## config.mk

```make
export PLATFORM = ihp-sg13g2
export DESIGN_NAME = noc_pkt_initiator_flat
export DESIGN_NICKNAME = d
export VERILOG_FILES = /design/src/rtl/noc_pkt_initiator_if.sv /design/src/rtl/noc_pkt_initiator.sv /design/src/flat_wrapper.sv
export SDC_FILE = /design/constraint.sdc
export NUM_CORES = 1
export LEC_CHECK = 0
export ABC_AREA = 1
export BUFFER_PORTS_ARGS = -buffer_cell sg13g2_buf_4
export CORE_MARGIN = 35
export CORE_UTILIZATION = 50
export CTS_BUF_LIST = sg13g2_buf_2
export CTS_CLUSTER_DIAMETER = 80
export CTS_CLUSTER_SIZE = 5
export DETAILED_ROUTE_END_ITERATION = 8
export PLACE_DENSITY_LB_ADDON = 0.08
export REMOVE_ABC_BUFFERS = 1
export SETUP_SLACK_MARGIN = 0.15
export SYNTH_ARGS = -nofsm -noshare
export SYNTH_HDL_FRONTEND = slang
export SYNTH_SLANG_ARGS = --single-unit
```

## constraint.sdc

```tcl
create_clock -name clk -period 2.6 [get_ports clk]
set_clock_uncertainty 0.1 [all_clocks]
set_input_delay 0.52 -clock clk [delete_from_list [all_inputs] [get_ports clk]]
set_output_delay 0.52 -clock clk [all_outputs]
set_load 0.01 [all_outputs]
```

## src/rtl/noc_pkt_initiator_if.sv

```systemverilog
// Bundles the core-side packet handshakes and the NoC-side flit links of the packet initiator.
// master is the initiator's view; slave is the core/NI environment's view.
interface noc_pkt_initiator_if #(
  parameter int FLIT_W          = 16,
  parameter int TOTAL_FLITS     = 4,
  parameter int MAX_OUTSTANDING = 2
);
  localparam int PKT_W = FLIT_W * TOTAL_FLITS;
  localparam int OUT_W = $clog2(MAX_OUTSTANDING + 1);

  logic [PKT_W-1:0]  req_pkt;
  logic              req_valid;
  logic              req_ready;
  logic [FLIT_W-1:0] o_flit;
  logic              enable;
  logic              ready;
  logic [FLIT_W-1:0] i_flit;
  logic              i_flit_valid;
  logic              i_flit_ready;
  logic [PKT_W-1:0]  resp_pkt;
  logic              resp_valid;
  logic              resp_ready;
  logic [OUT_W-1:0]  outstanding;
  logic              protocol_err;

  modport master (
    input  req_pkt, req_valid, ready, i_flit, i_flit_valid, resp_ready,
    output req_ready, o_flit, enable, i_flit_ready, resp_pkt, resp_valid,
    output outstanding, protocol_err
  );

  modport slave (
    output req_pkt, req_valid, ready, i_flit, i_flit_valid, resp_ready,
    input  req_ready, o_flit, enable, i_flit_ready, resp_pkt, resp_valid,
    input  outstanding, protocol_err
  );
endinterface

```

## src/rtl/noc_pkt_initiator.sv

```systemverilog
// Serialises request packets into flits (head one cycle after accept) and reassembles response flits (resp_valid one cycle after tail).
// Low ready stalls the current flit in place; low resp_ready holds the response and blocks further response flits.
module noc_pkt_initiator #(
  parameter int FLIT_W          = 16,
  parameter int TOTAL_FLITS     = 4,
  parameter int MAX_OUTSTANDING = 2
) (
  input  logic                clk,
  input  logic                resetn,
  noc_pkt_initiator_if.master bus
);
  localparam int CNT_W = $clog2(TOTAL_FLITS);
  localparam int OUT_W = $clog2(MAX_OUTSTANDING + 1);
  localparam logic [CNT_W-1:0] LAST_FLIT = CNT_W'(TOTAL_FLITS - 1);
  localparam logic [OUT_W-1:0] MAX_OUT   = OUT_W'(MAX_OUTSTANDING);

  typedef logic [TOTAL_FLITS-1:0][FLIT_W-1:0] pkt_t;
  typedef enum logic {TX_IDLE, TX_SEND} tx_state_e;
  typedef enum logic {RX_COLLECT, RX_HOLD} rx_state_e;

  tx_state_e         tx_state_q, tx_state_d;
  rx_state_e         rx_state_q, rx_state_d;
  logic [CNT_W-1:0]  tx_cnt_q, tx_cnt_d;
  logic [CNT_W-1:0]  rx_cnt_q, rx_cnt_d;
  pkt_t              tx_buf_q, tx_buf_d;
  pkt_t              rx_buf_q, rx_buf_d;
  logic [OUT_W-1:0]  outstanding_q, outstanding_d;
  logic              protocol_err_q, protocol_err_d;

  logic              req_rdy;
  logic              tx_vld;
  logic [FLIT_W-1:0] tx_dat;
  logic              tx_tail_xfer;
  logic              rx_rdy;
  logic              rx_flit_xfer;
  logic              resp_vld;
  logic              resp_xfer;

  always_comb begin
    tx_state_d   = tx_state_q;
    tx_cnt_d     = tx_cnt_q;
    tx_buf_d     = tx_buf_q;
    req_rdy      = 1'b0;
    tx_vld       = 1'b0;
    tx_dat       = '0;
    tx_tail_xfer = 1'b0;
    unique case (tx_state_q)
      TX_IDLE: begin
        // Gated by resetn so req_ready reads 0 while reset is held.
        req_rdy = resetn && (outstanding_q < MAX_OUT);
        if (bus.req_valid && req_rdy) begin
          tx_buf_d   = pkt_t'(bus.req_pkt);
          tx_cnt_d   = '0;
          tx_state_d = TX_SEND;
        end
      end
      TX_SEND: begin
        tx_vld = 1'b1;
        tx_dat = tx_buf_q[tx_cnt_q];
        if (bus.ready) begin
          if (tx_cnt_q == LAST_FLIT) begin
            tx_state_d   = TX_IDLE;
            tx_tail_xfer = 1'b1;
          end else begin
            tx_cnt_d = tx_cnt_q + 1'b1;
          end
        end
      end
      default: tx_state_d = TX_IDLE;
    endcase
  end

  always_comb begin
    rx_state_d   = rx_state_q;
    rx_cnt_d     = rx_cnt_q;
    rx_buf_d     = rx_buf_q;
    rx_rdy       = 1'b0;
    rx_flit_xfer = 1'b0;
    resp_vld     = 1'b0;
    resp_xfer    = 1'b0;
    unique case (rx_state_q)
      RX_COLLECT: begin
        rx_rdy       = resetn;
        rx_flit_xfer = bus.i_flit_valid && rx_rdy;
        if (rx_flit_xfer) begin
          rx_buf_d[rx_cnt_q] = bus.i_flit;
          if (rx_cnt_q == LAST_FLIT) begin
            rx_cnt_d   = '0;
            rx_state_d = RX_HOLD;
          end else begin
            rx_cnt_d = rx_cnt_q + 1'b1;
          end
        end
      end
      RX_HOLD: begin
        resp_vld  = 1'b1;
        resp_xfer = bus.resp_ready;
        if (resp_xfer) begin
          rx_state_d = RX_COLLECT;
        end
      end
      default: rx_state_d = RX_COLLECT;
    endcase
  end

  // A tail and a response handshake in the same cycle cancel out.
  always_comb begin
    outstanding_d = outstanding_q;
    if (tx_tail_xfer && !resp_xfer) begin
      outstanding_d = outstanding_q + 1'b1;
    end else if (resp_xfer && !tx_tail_xfer && (outstanding_q != '0)) begin
      outstanding_d = outstanding_q - 1'b1;
    end
    protocol_err_d = protocol_err_q || (rx_flit_xfer && (outstanding_q == '0));
  end

  always_ff @(posedge clk or negedge resetn) begin
    if (!resetn) begin
      tx_state_q     <= TX_IDLE;
      rx_state_q     <= RX_COLLECT;
      tx_cnt_q       <= '0;
      rx_cnt_q       <= '0;
      tx_buf_q       <= '0;
      rx_buf_q       <= '0;
      outstanding_q  <= '0;
      protocol_err_q <= 1'b0;
    end else begin
      tx_state_q     <= tx_state_d;
      rx_state_q     <= rx_state_d;
      tx_cnt_q       <= tx_cnt_d;
      rx_cnt_q       <= rx_cnt_d;
      tx_buf_q       <= tx_buf_d;
      rx_buf_q       <= rx_buf_d;
      outstanding_q  <= outstanding_d;
      protocol_err_q <= protocol_err_d;
    end
  end

  assign bus.req_ready    = req_rdy;
  assign bus.enable       = tx_vld;
  assign bus.o_flit       = tx_dat;
  assign bus.i_flit_ready = rx_rdy;
  assign bus.resp_valid   = resp_vld;
  assign bus.resp_pkt     = resp_vld ? rx_buf_q : '0;
  assign bus.outstanding  = outstanding_q;
  assign bus.protocol_err = protocol_err_q;
endmodule
```

## src/flat_wrapper.sv

```systemverilog
// flat-port wrapper written by rule: the top's interface ports become plain ports
module noc_pkt_initiator_flat 
#(
  parameter int FLIT_W          = 16,
  parameter int TOTAL_FLITS     = 4,
  parameter int MAX_OUTSTANDING = 2
)
  (clk, resetn, bus_req_pkt, bus_req_valid, bus_ready, bus_i_flit, bus_i_flit_valid, bus_resp_ready, bus_req_ready, bus_o_flit, bus_enable, bus_i_flit_ready, bus_resp_pkt, bus_resp_valid, bus_outstanding, bus_protocol_err);
  noc_pkt_initiator_if #(.FLIT_W(FLIT_W), .TOTAL_FLITS(TOTAL_FLITS), .MAX_OUTSTANDING(MAX_OUTSTANDING)) bus_i ();
  input  logic clk;
  input  logic resetn;
  input wire logic [$bits(bus_i.req_pkt)-1:0] bus_req_pkt;
  input wire logic [$bits(bus_i.req_valid)-1:0] bus_req_valid;
  input wire logic [$bits(bus_i.ready)-1:0] bus_ready;
  input wire logic [$bits(bus_i.i_flit)-1:0] bus_i_flit;
  input wire logic [$bits(bus_i.i_flit_valid)-1:0] bus_i_flit_valid;
  input wire logic [$bits(bus_i.resp_ready)-1:0] bus_resp_ready;
  output wire logic [$bits(bus_i.req_ready)-1:0] bus_req_ready;
  output wire logic [$bits(bus_i.o_flit)-1:0] bus_o_flit;
  output wire logic [$bits(bus_i.enable)-1:0] bus_enable;
  output wire logic [$bits(bus_i.i_flit_ready)-1:0] bus_i_flit_ready;
  output wire logic [$bits(bus_i.resp_pkt)-1:0] bus_resp_pkt;
  output wire logic [$bits(bus_i.resp_valid)-1:0] bus_resp_valid;
  output wire logic [$bits(bus_i.outstanding)-1:0] bus_outstanding;
  output wire logic [$bits(bus_i.protocol_err)-1:0] bus_protocol_err;
  assign bus_i.req_pkt = bus_req_pkt;
  assign bus_i.req_valid = bus_req_valid;
  assign bus_i.ready = bus_ready;
  assign bus_i.i_flit = bus_i_flit;
  assign bus_i.i_flit_valid = bus_i_flit_valid;
  assign bus_i.resp_ready = bus_resp_ready;
  assign bus_req_ready = bus_i.req_ready;
  assign bus_o_flit = bus_i.o_flit;
  assign bus_enable = bus_i.enable;
  assign bus_i_flit_ready = bus_i.i_flit_ready;
  assign bus_resp_pkt = bus_i.resp_pkt;
  assign bus_resp_valid = bus_i.resp_valid;
  assign bus_outstanding = bus_i.outstanding;
  assign bus_protocol_err = bus_i.protocol_err;
  noc_pkt_initiator #(.FLIT_W(FLIT_W), .TOTAL_FLITS(TOTAL_FLITS), .MAX_OUTSTANDING(MAX_OUTSTANDING)) u_core (.clk(clk), .resetn(resetn), .bus(bus_i));
endmodule
```

==> key figures, run 1 <==
Run status
  – Status: finished, violations left
  – Violated checks: fanout limit

Routing
  – Initial DRC count: ~200
  – Drt total wl: 26500 µm
  – Post-DRT Antenna Nets: 0
  – Vias: between 5000 and 6000
  – DRC viols: 0
  – Vias/cell: 5.55
  – Routed len/inst: about 29 µm
  – DRT Pass-1 Iters: 4

Timing
  – Max-fanout violation count: 1
  – Fmax: between 0.4 and 0.5 GHz
  – Slew Viols, Final: 0
  – RSZ-0062 raised after global routing: no
  – Crit share post-route: approximately 86%
  – Fin crit period: 2250 ps
  – Worst-Margin Slew: 318 ps
  – Hold Fails Final Rpt: 0
  – Setup Viol. Count Final: 0
  – Max_slew headroom: 87.3%

Setup path
  – CP Max Fanout: 8
  – Cell mode on critical path: buf_1
  – CP endpoint kind: primary output
  – Slowest stage delay, CP: 260 ps
  – Sequence of cells on the critical path: buf_1 -> buf_1 -> buf_1 -> nor2_1 -> nor2_1 -> o21ai_1 -> a21oi_1 -> buf_4
  – CP required: 1980 ps
  – Slowest stage cell, crit path: dfrbpq_1
  – Crit start category: flop
  – Worst Path Arrival: about 1600 ps
  – Largest delay share family, worst path: buffers and inverters
  – WP buf/inv: 4
  – Crit path kind: reg -> out

Power and ir drop
  – Pwr dens: 515 nW/µm²
  – Leak: 583 nW
  – Final Total Pwr: ~0.0076 W
  – Worst vdd ir: 9.86 mV

Cells and area
  – Commonest cells after routing, fill and taps aside: buf_4 (173), dfrbpq_1 (137), nand2_1 (135), inv_1 (103), buf_1 (70)
  – Share of layout cells above drive strength 1: 27.3%
  – Fill cells: 1110
  – ANT cells: 0
  – Commonest non-fill, non-tap cell in the layout: buf_4
  – Area Growth Syn to Fin: 27.5%
  – Net count, final: 1003
  – Final Util: 65.7%

Yosys
  – Seq/Total Area, Yosys: 58.2%
  – Synth unique cells: 22
  – Cells after synthesis: about 660
  – Netlist Area Pre-Place: 11500 µm²
  – Post-Syn Area per Cell: 17.5 µm²
  – Yosys warnings: 1
  – Register bit total from synthesis: 137

Clocking
  – CTS tree: done
  – CTS buffer count: 49
  – H-tree levels: 5
  – Root Buffer: buf_2
  – Clock latency on the worst-skew pair: 410 ps
  – Clk pin slew, worst setup/hold paths: 50 ps
  – CTS Buffer Depth: 3
  – CTS sink count: 137
  – Post-CTS Setup Bufs: 0

GRT
  – Largest net degree at the start of global routing: 17
  – Overall fraction of global-route tracks in use: ~7%
  – Remaining Overflow, GRT: 0
  – Vias in the first global route: 5547
  – First-pass GRT wire length: 39200 µm
  – Initial antenna violation count: 0

Placed design
  – Port Buffers: 172
  – GPL Wtd Cong: ~0.57
  – Hpwl dp: approximately 22000 µm

Floorplanning
  – DIE WIDTH: approximately 220 µm
  – Site Rows: 39
  – Die ar.: 49200 µm²
  – I/O Pins: 173
  – Core ar.: around 22000 µm²
  – Well Taps: 0
  – Chip height: 222 µm
  – Initial core utilization: 51.5%

Job
  – Max_cap viols: 0

Worst hold path
  – HP Class: in -> reg
timing repair:
action	CTS	global route
endpoints found under the setup margin	0	6
hold buffers	0	0
hold endpoints to repair	0	0
resized for setup	0	1
stage by stage:
step / setup TNS [ps] / cell area (µm²) / worst slack [ps] / hold slack [ps] / cells
after global routing: 0 / 14700 / 162 / 111 / 924
final: 0 / 14700 / 351 / 157 / 924
after CTS: 0 / 14700 / 283 / 144 / 924
after floorplan: -37340 / 11200 / -562 / 168 / 620
after detailed placement: 0 / 14200 / 676 / 181 / 866
after global placement: 0 / 14200 / 765 / 179 / 866
cell usage after synthesis:
| master | count | share of area (%) |
|---|---|---|
| a21oi_1 | 21 | 1.7 |
| a21oi_2 | 14 | 1.8 |
| a22oi_1 | 16 | 1.5 |
| buf_1 | 16 | 1.0 |
| buf_2 | 14 | 1.1 |
| buf_4 | 4 | 0.50 |
| buf_8 | 3 | 0.61 |
| dfrbpq_1 | 137 | 58 |
| inv_1 | 94 | 4.4 |
| mux2_1 | 64 | 10 |
| nand2_1 | 135 | 8.5 |
| nand2_2 | 4 | 0.38 |
| nand2b_1 | 15 | 1.2 |
| nand3_1 | 4 | 0.31 |
| nand4_1 | 1 | 0.094 |
| nor2_1 | 47 | 3.0 |
| nor2_2 | 8 | 0.76 |
| nor2b_1 | 2 | 0.16 |
| nor3_1 | 1 | 0.079 |
| nor3_2 | 1 | 0.14 |
| o21ai_1 | 53 | 4.2 |
| xnor2_1 | 3 | 0.38 |
final cells by class:
cell class                      instances  area (µm²)  area share (%)
Inverter                               94         512            3.48
Sequential cell                       137        6710            45.7
Timing Repair Buffer                  246        3050            20.7
Multi-Input combinational cell        389        3930            26.8
Clock inverter                          9        49.0           0.333
Clock buffer                           49         445            3.03
where the power goes:
group	switching, W	total, W	internal, W
registers	0.000383	0.00461	0.00423
logic	0.000994	0.00206	0.00107
clock network	0.000510	0.000890	0.000380
cells by family (layout without fill, tap and decap cells):
| kind of cell | Yosys count | after routing | share of synthesized area (%) |
|---|---|---|---|
| AND/OR/NAND/NOR | 218 | 218 | 14.6 |
| multiplexers | 64 | 64 | 10.1 |
| XOR/XNOR | 3 | 3 | 0.378 |
| flip-flops | 137 | 137 | 58.2 |
| buffers and inverters | 131 | 398 | 7.67 |
| AO/OA/AOI/OAI | 104 | 104 | 9.09 |
worst register-to-register path, stage delays in order (launching register included):
cell,delay (ps)
dfrbpq_1,240
nor2_1,90
nand3_1,280
buf_2,200
buf_4,110
buf_1,180
mux2_1,180
routing by layer:
layer	global-route usage (%)	vias to the layer above	wire [µm]
Metal3	12.2	73	12600
Metal1	-	2711	-
Metal5	0	-	28
Metal2	16.5	2340	13600
Metal4	0.0621	5	360
state kept, by name, indices dropped and copies added (netlist names):
signal and count:
u_core.rx_cnt_q 2, u_core.rx_state_q 1, u_core.rx_buf_q 64, u_core.bus.outstanding 2, u_core.tx_buf_q 64, u_core.tx_state_q 1
u_core.tx_cnt_q 2, u_core.bus.protocol_err 1
worst paths after layout:
kind	from	end	slack, ps	cells after the start
hold reg to reg	u_core.rx_buf_q[49]	u_core.rx_buf_q[49]	190	2
hold / removal	bus_resp_ready	u_core.rx_state_q	160	2
setup reg to reg	u_core.tx_state_q	u_core.tx_buf_q[51]	1080	6
max in group asynchronous	resetn	u_core.rx_buf_q[8]	1120	6
min in group asynchronous	resetn	u_core.tx_buf_q[14]	230	1
setup / recovery	u_core.tx_cnt_q[0]	bus_o_flit[15]	350	8
Power figures use the tool's default switching activity.
==> inputs of run 2 (changes only) <==
--- a/config.mk
+++ b/config.mk
@@ -8,13 +8,13 @@
 export ABC_AREA = 1
 export BUFFER_PORTS_ARGS = -buffer_cell sg13g2_buf_4
 export CORE_MARGIN = 35
-export CORE_UTILIZATION = 50
+export CORE_UTILIZATION = 59
 export CTS_BUF_LIST = sg13g2_buf_2
 export CTS_CLUSTER_DIAMETER = 80
 export CTS_CLUSTER_SIZE = 5
 export DETAILED_ROUTE_END_ITERATION = 8
+export HOLD_SLACK_MARGIN = 0.12
 export PLACE_DENSITY_LB_ADDON = 0.08
-export REMOVE_ABC_BUFFERS = 1
 export SETUP_SLACK_MARGIN = 0.15
 export SYNTH_ARGS = -nofsm -noshare
 export SYNTH_HDL_FRONTEND = slang
==> run 2 against run 1 <==
Against the previous run:
- final area about the same
- sequential power about the same
- worst hold slack gained 24 ps
- the run still ends with fanout limit unresolved
- largest cell class unchanged
- via count up 0.62%
- worst setup slack improved by 15 ps
- critical path depth down 1
- sequential share of layout area hardly changed
==> key figures, run 2 (same netlist as run 1, synthesis figures left out) <==
Cells and area
  – Net count, final: about 1000
  – Non-Filler Instances: between 900 and 1000
  – Area Growth Syn to Fin: 27.6%
  – Commonest cells after routing, fill and taps aside: buf_4 (172), dfrbpq_1 (137), nand2_1 (135), inv_1 (103), buf_1 (70)
  – Commonest non-fill, non-tap cell in the layout: buf_4
  – Largest regs: u_core.rx_buf_q (64), u_core.tx_buf_q (64)
  – Share of layout cells above drive strength 1: about 27%
  – ANT cells: 0
  – Fill cells: 798

Yosys
  – Syn nets: around 740

Timing
  – Worst-Margin Slew: 360 ps
  – Hold Fails Final Rpt: 0
  – Crit share post-route: 85.9%
  – Max-fanout violation count: 1
  – Slew Viols, Final: 0
  – RSZ-0062 raised after global routing: no
  – Setup Viol. Count Final: 0
  – Fin crit period: 2230 ps
  – Setup TNS: 0 ps
  – Max_slew headroom: 85.6%
  – Fmax: 0.448 GHz

Placed design
  – Placed Cells incl. Taps: 866
  – Port Buffers: 172
  – Hpwl dp: between 20000 and 25000 µm
  – GPL Wtd Cong: 0.554

Power and ir drop
  – Clock share of power: a little under an eighth
  – Sw Pwr: around 0.0019 W
  – Worst vdd ir: 8.62 mV
  – Int Pwr: 0.00567 W
  – Combinational Power Share: between 20% and 30%
  – Pwr dens: 515 nW/µm²
  – Part of the power in registers: 61.1%
  – Sw Ratio: 25.0%
  – Leak: 383 nW

Setup path
  – CP endpoint kind: primary output
  – R2r endpoint: u_core.rx_buf_q[24]
  – Crit path kind: reg -> out
  – CP required: 1980 ps
  – CP Launch Point: u_core.tx_cnt_q[1]
  – Crit start category: flop
  – Largest delay share family, worst path: buffers and inverters
  – WP depth: 7
  – Worst R2R Path Depth: 6
  – Critical path destination: bus_o_flit[14]
  – Worst Path Arrival: ~1600 ps
  – Slowest stage cell, crit path: dfrbpq_1
  – CP Max Fanout: 8
  – R2R Path Start: u_core.rx_state_q
  – Flop2flop setup slack: roughly 1200 ps
  – Slowest stage delay, CP: 250 ps
  – WP buf/inv: 4
  – Sequence of cells on the critical path: nand2_1 -> inv_1 -> buf_1 -> buf_1 -> nand2_1 -> a21oi_1 -> buf_4

Clocking
  – H-tree levels: 5
  – CTS sink count: between 100 and 150
  – CTS Hold Buffers Added: 0
  – Clk pin slew, worst setup/hold paths: 60 ps
  – Clock latency on the worst-skew pair: around 400 ps
  – CTS tree: done
  – Post-CTS Setup Bufs: 0
  – CTS buffer count: 49
  – Post-CTS resize count: 0
  – CTS Buffer Depth: 3
  – Root Buffer: buf_2

GRT
  – Metal2 Track Usage GR: 18.1%
  – GR Util Metal4: 0.0778%
  – Overall fraction of global-route tracks in use: 7.60%
  – Metal3 Use GR: 12.8%
  – Remaining Overflow, GRT: 0
  – Vias in the first global route: between 5000 and 6000
  – First-pass GRT wire length: 38100 µm
  – Largest net degree at the start of global routing: 17
  – Initial antenna violation count: 0
  – Busiest layer in global routing: Metal2

Routing
  – DRT Pass-1 Iters: 4
  – WL Metal4: 434 µm
  – WL Metal2: ~14000 µm
  – DRC viols: 0
  – Vias/cell: 5.58
  – Metal3 WL: 11800 µm
  – Routed len/inst: 28.2 µm
  – Initial DRC count: 291
  – Drt total wl: about 26000 µm
  – Post-DRT Antenna Nets: 0
  – Vias: 5161

Floorplanning
  – Site Rows: 36
  – Initial core utilization: 60.6%
  – Die ar.: 44000 µm²
  – Chip height: 210 µm
  – Core ar.: approximately 19000 µm²
  – Well Taps: 0
  – DIE WIDTH: 210 µm
  – I/O Pins: 173

Job
  – Max_cap viols: 0

Run status
  – Status: finished, violations left
  – Violated checks: fanout limit

Worst hold path
  – HP Class: in -> reg
run 2: how the worst min path moves through the flow:
stage / startpoint / end / slack [ps] / depth (start not counted)
after detailed placement: u_core.bus.protocol_err / u_core.bus.protocol_err / 180 / 1
after floorplan: u_core.rx_buf_q[50] / u_core.rx_buf_q[50] / 170 / 2
after CTS: bus_resp_ready / u_core.rx_state_q / 130 / 2
after global routing: bus_req_pkt[55] / u_core.tx_buf_q[55] / 120 / 2
after global placement: u_core.rx_buf_q[10] / u_core.rx_buf_q[10] / 180 / 2
final: bus_req_pkt[16] / u_core.tx_buf_q[16] / 180 / 2
run 2: cell type report:
cell class | count | area, µm² | share of cell area [%]
clock buffers | 49 | 445 | 3.02
clock inverters | 9 | 49.0 | 0.333
multi-input cells | 389 | 3930 | 26.7
flip-flops and latches | 137 | 6710 | 45.6
repair buffers | 247 | 3060 | 20.8
inverters | 94 | 512 | 3.48
run 2: power groups by stage:
| stage | combinational [W] | clock, W | sequential, W |
|---|---|---|---|
| after global routing | 0.00226 | 0.000987 | 0.00471 |
| final | 0.00204 | 0.000896 | 0.00463 |
| after floorplan | 0.00128 | 0 | 0.00451 |
| after detailed placement | 0.00205 | 0 | 0.00468 |
| after global placement | 0.00199 | 0 | 0.00465 |
| after CTS | 0.00206 | 0.000894 | 0.00464 |
run 2: layer usage:
layer,part of all wire [%],vias to the layer above
Metal5,0.077,-
Metal4,1.7,3
Metal3,45,70
Metal2,53,2371
Metal1,-,2717
run 2: metrics by stage:
step	power, W	util, %	setup slack, ps	hold WS (ps)	cell area [µm²]
floorplan	0.00579	-	1200	168	11500
global placement	0.00664	74.7	697	178	14200
detailed placement	0.00673	74.7	614	179	14200
CTS	0.00760	77.3	340	133	14700
global route	0.00796	77.4	185	122	14700
finish	0.00757	77.4	366	181	14700
==> inputs of run 3 (changes only) <==
--- a/config.mk
+++ b/config.mk
@@ -5,7 +5,6 @@
 export SDC_FILE = /design/constraint.sdc
 export NUM_CORES = 1
 export LEC_CHECK = 0
-export ABC_AREA = 1
 export BUFFER_PORTS_ARGS = -buffer_cell sg13g2_buf_4
 export CORE_MARGIN = 35
 export CORE_UTILIZATION = 59
==> constraint.sdc (replaced) <==
create_clock -name clk -period 2.9 [get_ports clk]
set_clock_uncertainty 0.1 [all_clocks]
set_input_delay 0.58 -clock clk [delete_from_list [all_inputs] [get_ports clk]]
set_output_delay 0.58 -clock clk [all_outputs]
set_load 0.01 [all_outputs]
==> run 3 against run 2 <==
Against the previous run:
- the run still ends with fanout limit unresolved
- via count shrank 21%
- clock power shrank 11%
- final area shrank 3.1%
- flip-flop and latch count is the same
- critical endpoint is now bus_o_flit[9]
- sequential share of layout area grew 1.5 points
- power shrank 9.5%
- worst hold slack gained 39 ps
- critical path depth shrank 3
- wire length shrank 5.4%
- worst setup slack gained 250 ps
==> key figures, run 3 <==
Run status
  – Status: finished, violations left
  – Violated checks: fanout limit

Cells and area
  – Largest regs: u_core.rx_buf_q (64), u_core.tx_buf_q (64)
  – Share of layout cells above drive strength 1: around a third
  – Commonest cells after routing, fill and taps aside: buf_4 (172), dfrbpq_1 (137), mux2_1 (128), and2_1 (80), buf_1 (63)
  – Net count, final: around 770
  – Commonest non-fill, non-tap cell in the layout: buf_4
  – Area Growth Syn to Fin: 24.9%
  – Final Util: 75.5%
  – ANT cells: 0

Clocking
  – CTS tree: done
  – Clk pin slew, worst setup/hold paths: ~50 ps
  – CTS sink count: 137
  – CTS buffer count: 49
  – Post-CTS resize count: 0
  – CTS Hold Buffers Added: 0
  – H-tree levels: 5
  – Clock latency on the worst-skew pair: 420 ps
  – Post-CTS Setup Bufs: 0
  – CTS Buffer Depth: 3
  – Root Buffer: buf_2

Floorplanning
  – Site Rows: 36
  – Core ar.: 18900 µm²
  – Initial core utilization: 60.4%
  – Chip height: roughly 210 µm
  – DIE WIDTH: about 210 µm
  – Die ar.: roughly 44000 µm²
  – I/O Pins: 173
  – Well Taps: 0

GRT
  – Vias in the first global route: 4556
  – First-pass GRT wire length: 36000 µm
  – Initial antenna violation count: 0
  – Largest net degree at the start of global routing: 17
  – Overall fraction of global-route tracks in use: 7.38%
  – Remaining Overflow, GRT: 0

Setup path
  – Worst R2R Path Depth: 4
  – Sequence of cells on the critical path: buf_1 -> mux4_1 -> and2_1 -> buf_4
  – CP Max Fanout: 7
  – Crit path kind: reg -> out
  – CP endpoint kind: primary output
  – R2R Path Start: u_core.rx_state_q
  – R2r endpoint: u_core.rx_buf_q[57]
  – WP depth: 4
  – Crit start category: flop
  – Worst Path Arrival: about 1600 ps
  – CP required: 2220 ps
  – Largest delay share family, worst path: buffers and inverters
  – Slowest stage delay, CP: 360 ps
  – Slowest stage cell, crit path: buf_1
  – WP buf/inv: 2
  – Flop2flop setup slack: 1220 ps

Routing
  – Drt total wl: 24700 µm
  – Routed len/inst: between 30 and 40 µm
  – Initial DRC count: 221
  – Vias/cell: roughly 5.9
  – Post-DRT Antenna Nets: 0
  – Vias: 4083
  – DRT Pass-1 Iters: 4
  – DRC viols: 0

Power and ir drop
  – Leak: 415 nW
  – Worst vdd ir: 6.65 mV
  – Pwr dens: 481 nW/µm²

Timing
  – Fin Hold WS: 220 ps
  – Setup TNS: 0 ps
  – RSZ-0062 raised after global routing: no
  – Crit share post-route: between 70 and 80%
  – Setup Viol. Count Final: 0
  – Max-fanout violation count: 1
  – Hold Fails Final Rpt: 0
  – Fin crit period: 2280 ps
  – Worst-Margin Slew: 360 ps
  – Max_slew headroom: 85.6%
  – Slew Viols, Final: 0
  – Fmax: ~0.44 GHz

Yosys
  – Top-area cell type share of the netlist area: 58.9%
  – Yosys warnings: 1
  – Cells after synthesis: 437
  – Syn nets: 523
  – Cell accounting for the most synthesized area: dfrbpq_1
  – Ranking of synthesized cells by area: dfrbpq_1 (59%), mux2_1 (20%), and2_1 (6.4%)
  – Register bit total from synthesis: ~140
  – Netlist Area Pre-Place: 11400 µm²
  – Post-Syn Area per Cell: between 20 and 30 µm²
  – Post-synth top flop: dfrbpq_1
  – Most frequent cell after synthesis: dfrbpq_1
  – Seq/Total Area, Yosys: 58.9%
  – Synth unique cells: 27
  – Top cells by count, synth: dfrbpq_1 (137), mux2_1 (128), and2_1 (80)

Placed design
  – Port Buffers: 172
  – Hpwl dp: ~20000 µm
  – GPL Wtd Cong: 0.582

Worst hold path
  – Worst hold path depth: 1
  – HP Class: reg -> reg
  – Hold Path End: u_core.rx_buf_q[55]
  – Worst Hold Launch: u_core.rx_buf_q[55]

Job
  – Max_cap viols: 0
## run 3: cell count changes after synthesis, moves of 19 or more
cell / previous run / this run
o21ai_1: 53 / 3
a21oi_1: 21 / 2
nand2_1: 135 / 2
mux2_1: 64 / 128
nor2_1: 47 / 2
inv_1: 94 / 6
and2_1: 0 / 80
## run 3: worst max-delay path by stage
stage	startpoint	to	slack (ps)
after floorplan	resetn	bus_req_ready	1440
after global placement	resetn	u_core.rx_buf_q[60]	760
after detailed placement	resetn	u_core.rx_buf_q[57]	720
after CTS	u_core.tx_cnt_q[0]	bus_o_flit[9]	590
after global routing	u_core.tx_cnt_q[0]	bus_o_flit[9]	510
final	u_core.tx_cnt_q[0]	bus_o_flit[9]	620
## run 3: worst reg2reg max path, stage delays in order (launching register included)
cell and delay (ps):
dfrbpq_1 260, nand3b_1 360, nor3_2 330, buf_1 290, mux2_1 210
## run 3: kinds of logic (layout without fill, tap and decap cells)
logic type | count (synthesis) | in the layout | share of synthesized area, %
DFF | 137 | 137 | 58.9
muxes | 144 | 144 | 25.7
and+or+nand+nor | 108 | 108 | 9.18
xor gates and xnor gates | 1 | 1 | 0.127
buffers and inverters | 41 | 299 | 5.59
AOI/OAI and AO/OA | 6 | 6 | 0.509
## run 3: layer usage
metal | track usage, % | wire length, µm
Metal2 | 18.3 | 13400
Metal5 | 0 | 0
Metal3 | 11.8 | 11000
Metal4 | 0.0780 | 275
## run 3: area by class of cell
cell class / count / area [µm²]
Sequential cell: 137 / 6710
Fill cell: 729 / 4630
Multi-Input combinational cell: 259 / 4050
Timing Repair Buffer: 235 / 2950
Clock buffer: 49 / 445
Clock inverter: 9 / 49.0
Inverter: 6 / 32.7
## run 3: report_power, final
part / switching, W / total (W) / internal, W
sequential: 0.000360 / 0.00416 / 0.00380
clock: 0.000460 / 0.000801 / 0.000341
combinational: 0.000649 / 0.00189 / 0.00124
total: 0.00147 / 0.00685 / 0.00538
## run 3: metrics by stage
stage / std cells / total power, W / area, µm² / setup WS, ps
after floorplan: 437 / 0.00536 / 11400 / 1440
after global placement: 637 / 0.00604 / 13700 / 762
after detailed placement: 637 / 0.00612 / 13700 / 716
after CTS: 695 / 0.00690 / 14200 / 586
after global routing: 695 / 0.00716 / 14200 / 512
final: 695 / 0.00685 / 14200 / 616
